==> src/rtl/stack_mem_unit_pkg.sv <==
// stack_mem_unit_pkg: shared widths, SP command encodings and stack bounds
package stack_mem_unit_pkg;
    localparam int DEF_AW = 8;
    localparam int DEF_DW = 8;
    localparam logic [7:0] DEF_SP_RESET = 8'hFF;
    localparam logic [7:0] DEF_STACK_FLOOR = 8'hE0;
    typedef enum logic [1:0] {
        RW_NONE = 2'b00,
        RW_PUSH = 2'b01,
        RW_POP  = 2'b10,
        RW_LSP  = 2'b11
    } rw_e;
endpackage

==> src/rtl/dmem_sync_ram.sv <==
// dmem_sync_ram: single-port RAM with synchronous write and registered read
module dmem_sync_ram #(
    parameter int AW = 8,
    parameter int DW = 8
) (
    input  logic          clk,
    input  logic          we,
    input  logic          re,
    input  logic [AW-1:0] addr,
    input  logic [DW-1:0] wdata,
    output logic [DW-1:0] rdata
);
    logic [DW-1:0] mem [2**AW];
    logic [DW-1:0] rdata_q;

    // write the array and capture read data only when a read is requested
    always_ff @(posedge clk) begin
        if (we) mem[addr] <= wdata;
        if (re) rdata_q <= mem[addr];
    end

    assign rdata = rdata_q;
endmodule

==> src/rtl/stack_mem_unit.sv <==
// stack_mem_unit: data memory, stack pointer and stack-guard flags
module stack_mem_unit
    import stack_mem_unit_pkg::*;
#(
    parameter int AW = DEF_AW,
    parameter int DW = DEF_DW,
    parameter logic [AW-1:0] SP_RESET = AW'(DEF_SP_RESET),
    parameter logic [AW-1:0] STACK_FLOOR = AW'(DEF_STACK_FLOOR)
) (
    input  logic          clk,
    input  logic          rst,
    input  logic          rd,
    input  logic          wr,
    input  logic [1:0]    rw,
    input  logic          s50,
    input  logic [AW-1:0] or_addr,
    input  logic [DW-1:0] reg_data,
    input  logic [AW-1:0] npc,
    input  logic [DW-1:0] r0_data,
    input  logic          clr_flags,
    output logic [DW-1:0] rdata,
    output logic          rdata_valid,
    output logic [AW-1:0] sp,
    output logic          stk_ovf,
    output logic          stk_unf,
    output logic          cmd_err
);
    logic [AW-1:0] sp_q, sp_d, ram_addr;
    logic          valid_q, valid_d, sel_q, sel_d;
    logic          ovf_q, ovf_d, unf_q, unf_d, err_q, err_d;
    logic          store, load, push, pop, lsp, idle, full, empty, we, re;
    logic [DW-1:0] wdata, ram_rdata;

    // decode the strobes, apply the stack guards and compute next state
    always_comb begin
        store    = wr && !rd && rw == RW_NONE;
        load     = rd && !wr && rw == RW_NONE;
        push     = wr && !rd && rw == RW_PUSH;
        pop      = rd && !wr && rw == RW_POP;
        lsp      = !rd && !wr && rw == RW_LSP;
        idle     = !rd && !wr && rw == RW_NONE;
        full     = sp_q == STACK_FLOOR - AW'(1);
        empty    = sp_q == SP_RESET;
        we       = store || (push && !full);
        re       = load || (pop && !empty);
        wdata    = s50 ? DW'(npc) : reg_data;
        ram_addr = push ? sp_q : pop ? sp_q + AW'(1) : or_addr;
        sp_d     = (push && !full) ? sp_q - AW'(1) :
                   (pop && !empty) ? sp_q + AW'(1) :
                   lsp ? AW'(r0_data) : sp_q;
        valid_d  = load || pop;
        sel_d    = re ? 1'b1 : (pop && empty) ? 1'b0 : sel_q;
        ovf_d    = (push && full) || (ovf_q && !clr_flags);
        unf_d    = (pop && empty) || (unf_q && !clr_flags);
        err_d    = !(store || load || push || pop || lsp || idle) || (err_q && !clr_flags);
    end

    // state registers; reset forces the stack and flags back immediately
    always_ff @(posedge clk or posedge rst) begin
        if (rst) begin
            sp_q    <= SP_RESET;
            valid_q <= 1'b0;
            sel_q   <= 1'b0;
            ovf_q   <= 1'b0;
            unf_q   <= 1'b0;
            err_q   <= 1'b0;
        end else begin
            sp_q    <= sp_d;
            valid_q <= valid_d;
            sel_q   <= sel_d;
            ovf_q   <= ovf_d;
            unf_q   <= unf_d;
            err_q   <= err_d;
        end
    end

    dmem_sync_ram #(.AW(AW), .DW(DW)) u_ram (
        .clk   (clk),
        .we    (we),
        .re    (re),
        .addr  (ram_addr),
        .wdata (wdata),
        .rdata (ram_rdata)
    );

    assign rdata       = sel_q ? ram_rdata : '0;
    assign rdata_valid = valid_q;
    assign sp          = sp_q;
    assign stk_ovf     = ovf_q;
    assign stk_unf     = unf_q;
    assign cmd_err     = err_q;
endmodule

==> config.mk <==
export PLATFORM = asap7
export DESIGN_NAME = stack_mem_unit
export DESIGN_NICKNAME = d
export VERILOG_FILES = /design/src/rtl/stack_mem_unit_pkg.sv /design/src/rtl/dmem_sync_ram.sv /design/src/rtl/stack_mem_unit.sv
export SDC_FILE = /design/constraint.sdc
export NUM_CORES = 2
export LEC_CHECK = 0
export BUFFER_PORTS_ARGS = -buffer_cell BUFx2_ASAP7_75t_R
export CAP_MARGIN = 20
export CORE_ASPECT_RATIO = 1.25
export CORE_MARGIN = 1
export CORE_UTILIZATION = 55
export CORNER = BC
export DETAILED_ROUTE_END_ITERATION = 6
export GPL_ROUTABILITY_DRIVEN = 0
export PLACE_DENSITY = 0.73
export SYNTH_ARGS = -nofsm -noshare
export SYNTH_HDL_FRONTEND = slang
export SYNTH_SLANG_ARGS = --single-unit
==> constraint.sdc <==
# times in ps, capacitances in fF
create_clock -name clk -period 690 [get_ports clk]
set_clock_uncertainty 15 [all_clocks]
set_input_delay 34.5 -clock clk [delete_from_list [all_inputs] [get_ports clk]]
set_output_delay 34.5 -clock clk [all_outputs]
set_load 2 [all_outputs]
Word-level counts from Yosys, hierarchy flattened. Memory sizes are Yosys's and may differ from the RTL's. A register that Yosys moved wholly into a read port is not among the register bits. Index checks and enable logic that the tools add are counted.

Register bits: 13. Bits in writable memories: 2048. Bits of input ports: 40. Output and inout port bits: 20. Word-level logic and storage cells: 61. Memories: 1.

Add/subtract/negate cells: 2. Equality and inequality tests: 5. Multiplexer cells: 11. Reduce and logical (&&, ||, !) cells: 36.

Memory list: u_ram.mem (words 256, width 8, rd ports 1, clocked after memory_dff 1, write ports 1, line dmem_sync_ram.sv:13) `logic [DW-1:0] mem [2**AW];`.

Operators by type and width (count): two-way mux 8 bit (7); equality test 8 bit, second input constant (2); logical AND 1 bit (16); logical OR 1 bit (11); adder 8 x 1 -> 8 bit, second input constant (1); subtractor 8 x 1 -> 8 bit, second input constant (1); zero test 1 bit (6); equality test 2 bit, second input constant (2); two-way mux 1 bit (4); nonzero test 3 bit (1); equality test 2 x 1 -> 1 bit, second input constant (1); zero test 2 bit (1); nonzero test 2 bit (1).

Depth between registers and ports, before layout.
Depth after elaboration: 10. Mapped depth: 16. Gate-level depth less buffers: 10.

Hierarchy. Synthesis repeated with hierarchy kept, for this count alone.

Cells, all modules: 11503. Area, all modules: 1413.837 µm².

By module, submodules not included: dmem_sync_ram (times used 1, cells an instance 11322, area each 1393.192 µm²); stack_mem_unit (times used 1, cells an instance 181, area each 20.645 µm²).

Worst setup path after synthesis. OpenSTA, ideal clock, no wires.

Kind: flip-flop to flip-flop. Start point: register sp_q[0] (netlist: sp[0]). End point: memory u_ram.mem[125][4]. Data arrival time: 347.0 ps. Data required time: 659.9 ps. Setup slack: 313.0 ps. Cell stages (with the launch flop): 15. Period minus slack after synthesis: 377.0 ps. Cell sequence: DFFASRHQNx1 BUFx3 OR5x1 OR3x1 AO21x1 AO22x1 NOR2x1 BUFx3 AND3x1 BUFx3 BUFx4f NAND2x1 BUFx6f NAND2x1 OA21x2.

Longest elaborated chain between the ends: 6. Elaborated cells between the ends (all ways): 9. Those cells by class: add/sub (1); eq/ne (1); mux (4); reduce/logical (3).

Ends and longest elaborated chain: start, declared (line stack_mem_unit.sv:28) `logic [AW-1:0] sp_q, sp_d, ram_addr;`; start signal, assigned (line stack_mem_unit.sv:68) `sp_q <= sp_d;`; branches (longest 6 deep; another with adder 8 x 1 -> 8 bit); end, declared (line dmem_sync_ram.sv:13).

Several ways; the timed one is not identified.

Final worst setup path.
Start point: register sp_q[0] (netlist: sp[0]). End point: register u_ram.rdata_q[7] (netlist: u_ram.rdata[7]), read port of u_ram.mem.

Longest elaborated chain between the ends: 4. Elaborated cells between the ends (all ways): 7. Those cells by class: add/sub (1); eq/ne (1); mux (2); reduce/logical (3).

Ends and longest elaborated chain: branches (longest 4 deep; another with adder 8 x 1 -> 8 bit); end, declared (line dmem_sync_ram.sv:14) `logic [DW-1:0] rdata_q;`.

Several ways; the timed one is not identified. A chain may end at the register's enable or synchronous reset.

==> results.sh <==
export IMPL_status="complete, but fails checks"
export IMPL_violations="max-slew violations"
export IMPL_p_total_w=0.0110
export IMPL_syn_avg_cell_area_um2=0.138
export IMPL_drt_pass1_iterations=7
export IMPL_post_synth_top_area_fraction_pct=41.8
export IMPL_design_area_mm2=0.00145
export IMPL_cp_top_family="compound AO/OA/AOI/OAI gates"
export IMPL_startpoint_type="flop"
export IMPL_grt_pass1_vias=84900
export IMPL_hold_depth=7
export IMPL_r2r_start="sp[0]$_DFFE_PP1P_"
export IMPL_track_usage_pct=14.5
export IMPL_hold_viol=0
export IMPL_synthCells=10400
export IMPL_slew_limit_headroom_pct=-30.8
export IMPL_reg2reg_slack_ps=91
export IMPL_final_nets=9838
export IMPL_initial_core_util_pct=55.2
export IMPL_crit_path_end_kind="flop"
export IMPL_leakage_nw=978
export IMPL_r2r_cells=11
export IMPL_ys_seq_area_share_pct=42.2
export IMPL_vdd_drop_max_uv=3510
export IMPL_num_rows=211
export IMPL_worstPathRequired_ps=760
export IMPL_synth_seq_cells=2069
export IMPL_insertion_delay_ps=91
export IMPL_wirelength_um=35500
export IMPL_yosysWarnings=1
export IMPL_synth_area_mm2=0.00143
export IMPL_via_count=98100
export IMPL_period_needed_ps=599
export IMPL_placed_cell_area_mm2=0.00139
export IMPL_fp_coreArea_mm2=0.00260
export IMPL_maxCapViolations=0
export IMPL_tns_ps=0
export IMPL_ys_top_cells_by_area="DFFHQNx1 42%, OA21x2 15%, NAND2x1 14%"
export IMPL_fmax_mhz=1670
export IMPL_min_period_over_period_pct=86.8
export IMPL_die_y_um=59.1
export IMPL_cts_tree="done"
export IMPL_critPathMaxFanout=83
export IMPL_htree_levels=3
export IMPL_grt_pass1_wl_um=51500
export IMPL_worst_pin_slew_ps=419
export IMPL_clock_sinks=2069
export IMPL_grt_max_degree=121
export IMPL_cts_resized=0
export IMPL_drc=0
export IMPL_postRouteAntennaNets=0
export IMPL_synth_area_leader_cell="DFFHQNx1"
export IMPL_clockBufferDepth=3
export IMPL_min_path_type="in -> reg"
export IMPL_clk_pin_slew_ps=16
export IMPL_drv_slew=186
export IMPL_drtIter0Drc=2839
export IMPL_io_pins=60
export IMPL_wl_per_cell_um=3.41
export IMPL_synthArstFlopShare_pct=0.628
export IMPL_setup_violations=0
export IMPL_hold_end="sp[7]$_DFFE_PP1P_"
export IMPL_port_buffers=59
export IMPL_path_class="reg -> reg"
export IMPL_root_buffer="BUFx16f"
export IMPL_rsz0062_at_grt="no"
export IMPL_slowest_delay_ps=68
export IMPL_placed_cells=10100
export IMPL_worstHoldStart="r0_data[7]"
export IMPL_final_layout_size_suffix_gt1_share_pct=36.9
export IMPL_powerDensity_mw_per_mm2=7560
export IMPL_fin_cells=10400
export IMPL_fillCellCount=12100
export IMPL_drt_vias_per_instance=9.43
export IMPL_rr_endpoint="u_ram.rdata[7]$_DFFE_PP_"
export IMPL_n_antenna_cell=0
export IMPL_cts_made_buffers=98
export IMPL_crit_buf_inv=2
export IMPL_dieWidth_um=47.7
export IMPL_synth_cell_type_count=46
export IMPL_overflow=0
export IMPL_cp_data_arrival_time_ps=668
export IMPL_dp_hpwl_um=20900
export IMPL_cpMostUsedCell="OA21x2"
export IMPL_dieArea_mm2=0.00282
export IMPL_syn_to_final_growth_pct=1.39
export IMPL_final_util_pct=55.9
export IMPL_cp_cell_sequence="INVx1, AND2x2, OAI21x1, NAND2x2, BUFx6f, AOI211x1, OA33x2, AO33x2, OA21x2, OR5x1, OA21x2"
export IMPL_synth_ff_type="DFFHQNx1"
export IMPL_critPathSlowestCell="DFFASRHQNx1"
==> layer usage <==
layer | vias to the layer above | GRT usage [%] | wire length (um)
M1 | 35200 | - | -
M2 | 55400 | 33.7 | 12500
M3 | 6984 | 31.1 | 18000
M4 | 524 | 3.41 | 4360
M5 | 8 | 1.97 | 715
M6 | 0 | 0 | 12
M7 | - | 0 | 0
==> cells in the final DEF, fill, tap and decap left out, drive strengths merged <==
cell | netlist | final
AND2 | 466 | 466
AND3 | 398 | 398
AND4 | 14 | 14
AND5 | 2 | 2
AO21 | 333 | 333
AO211 | 1 | 1
AO22 | 32 | 32
AO221 | 363 | 363
AO31 | 4 | 4
AO32 | 5 | 5
AO33 | 108 | 108
AOI21 | 41 | 41
AOI211 | 342 | 342
AOI22 | 5 | 5
BUF | 1054 | 475
CKINVDC | 0 | 2
DFFASRHQN | 13 | 13
DFFHQN | 2056 | 2056
INV | 202 | 217
NAND2 | 2398 | 2398
NAND3 | 1 | 1
NOR2 | 25 | 25
NOR3 | 2 | 2
OA21 | 2087 | 2087
OA211 | 199 | 199
OA31 | 9 | 9
OA33 | 151 | 151
OAI21 | 23 | 23
OAI22 | 38 | 38
OR2 | 10 | 10
OR3 | 26 | 26
OR4 | 13 | 13
OR5 | 3 | 3
TIEHI | 1 | 13
XNOR2 | 1 | 1
==> kinds of logic (layout without fill, tap and decap cells) <==
| kind of cell | count (synthesis) | count (layout) | share of synthesized area, % |
|---|---|---|---|
| xor+xnor | 1 | 1 | 0.0112 |
| buf+inv | 1256 | 694 | 6.33 |
| compound gates | 3741 | 3741 | 30.5 |
| simple gates | 3358 | 3358 | 21.0 |
| other cells | 1 | 13 | 0.00305 |
| flops | 2069 | 2069 | 42.2 |
==> synthesized netlist by cell type, drive strengths merged (41+ instances only) <==
master,n
AOI211,342
AO33,108
AO221,363
OA211,199
OA21,2087
OA33,151
AO21,333
BUF,1054
AND3,398
DFFHQN,2056
AND2,466
AOI21,41
NAND2,2398
INV,202
==> state kept, by name, indices dropped and copies added, names as in the netlist <==
signal	count
cmd_err	1
rdata_valid	1
sel_q	1
sp	8
stk_ovf	1
stk_unf	1
u_ram.mem	2048
u_ram.rdata	8
==> power breakdown <==
group | switching [W] | internal, W
Combinational | 0.00116 | 0.000934
Clock | 0.00162 | 0.00238
Sequential | 0.000120 | 0.00478
==> worst register-to-register path: stages (launching register included) <==
cell and delay [ps]:
DFFASRHQNx1 68, INVx1 29, AND2x2 23, OAI21x1 16, NAND2x2 56, BUFx6f 60
AOI211x1 158, OA33x2 43, AO33x2 37, OA21x2 25, OR5x1 41, OA21x2 21
==> final cells by class <==
| type | count | area, um^2 | share of cell area (%) |
|---|---|---|---|
| tap | 528 | 15.4 | 1.06 |
| multi-input combinational | 7100 | 739 | 50.8 |
| clock inverter | 17 | 1.87 | 0.128 |
| sequential | 2069 | 604 | 41.6 |
| tie | 13 | 0.569 | 0.0391 |
| inverter | 202 | 8.88 | 0.611 |
| timing repair buffer | 314 | 28.6 | 1.97 |
| clock buffer | 161 | 55.0 | 3.79 |
==> per-stage QoR <==
| stage | hold WS [ps] | worst slack, ps |
|---|---|---|
| after detailed placement | 24.3 | 139 |
| final | 15.6 | 91.1 |
| after floorplan | 13.6 | 313 |
| after global placement | 23.4 | 140 |
| after global routing | 8.17 | 108 |
| after CTS | 0.912 | 132 |
==> worst max path at each step <==
| stage | from | end | slack [ps] | cells after the start |
|---|---|---|---|---|
| after floorplan | sp[0]$_DFFE_PP1P_ | u_ram.mem[125][4]$_DFFE_PP_ | 313 | 14 |
| after detailed placement | sp[2]$_DFFE_PP1P_ | u_ram.mem[62][7]$_DFFE_PP_ | 139 | 8 |
| after CTS | sp[0]$_DFFE_PP1P_ | u_ram.mem[61][0]$_DFFE_PP_ | 132 | 9 |
| after global placement | rw[1] | u_ram.mem[238][7]$_DFFE_PP_ | 140 | 10 |
| final | sp[0]$_DFFE_PP1P_ | u_ram.rdata[7]$_DFFE_PP_ | 91 | 11 |
| after global routing | sp[0]$_DFFE_PP1P_ | u_ram.mem[61][0]$_DFFE_PP_ | 108 | 9 |
==> timing repair <==
item / in CTS / in global routing
setup buffers: 0 / 0
endpoints found under the hold margin: 141 / 0
hold buffers: 93 / 0
No activity file was read; power rests on OpenSTA's default activity.
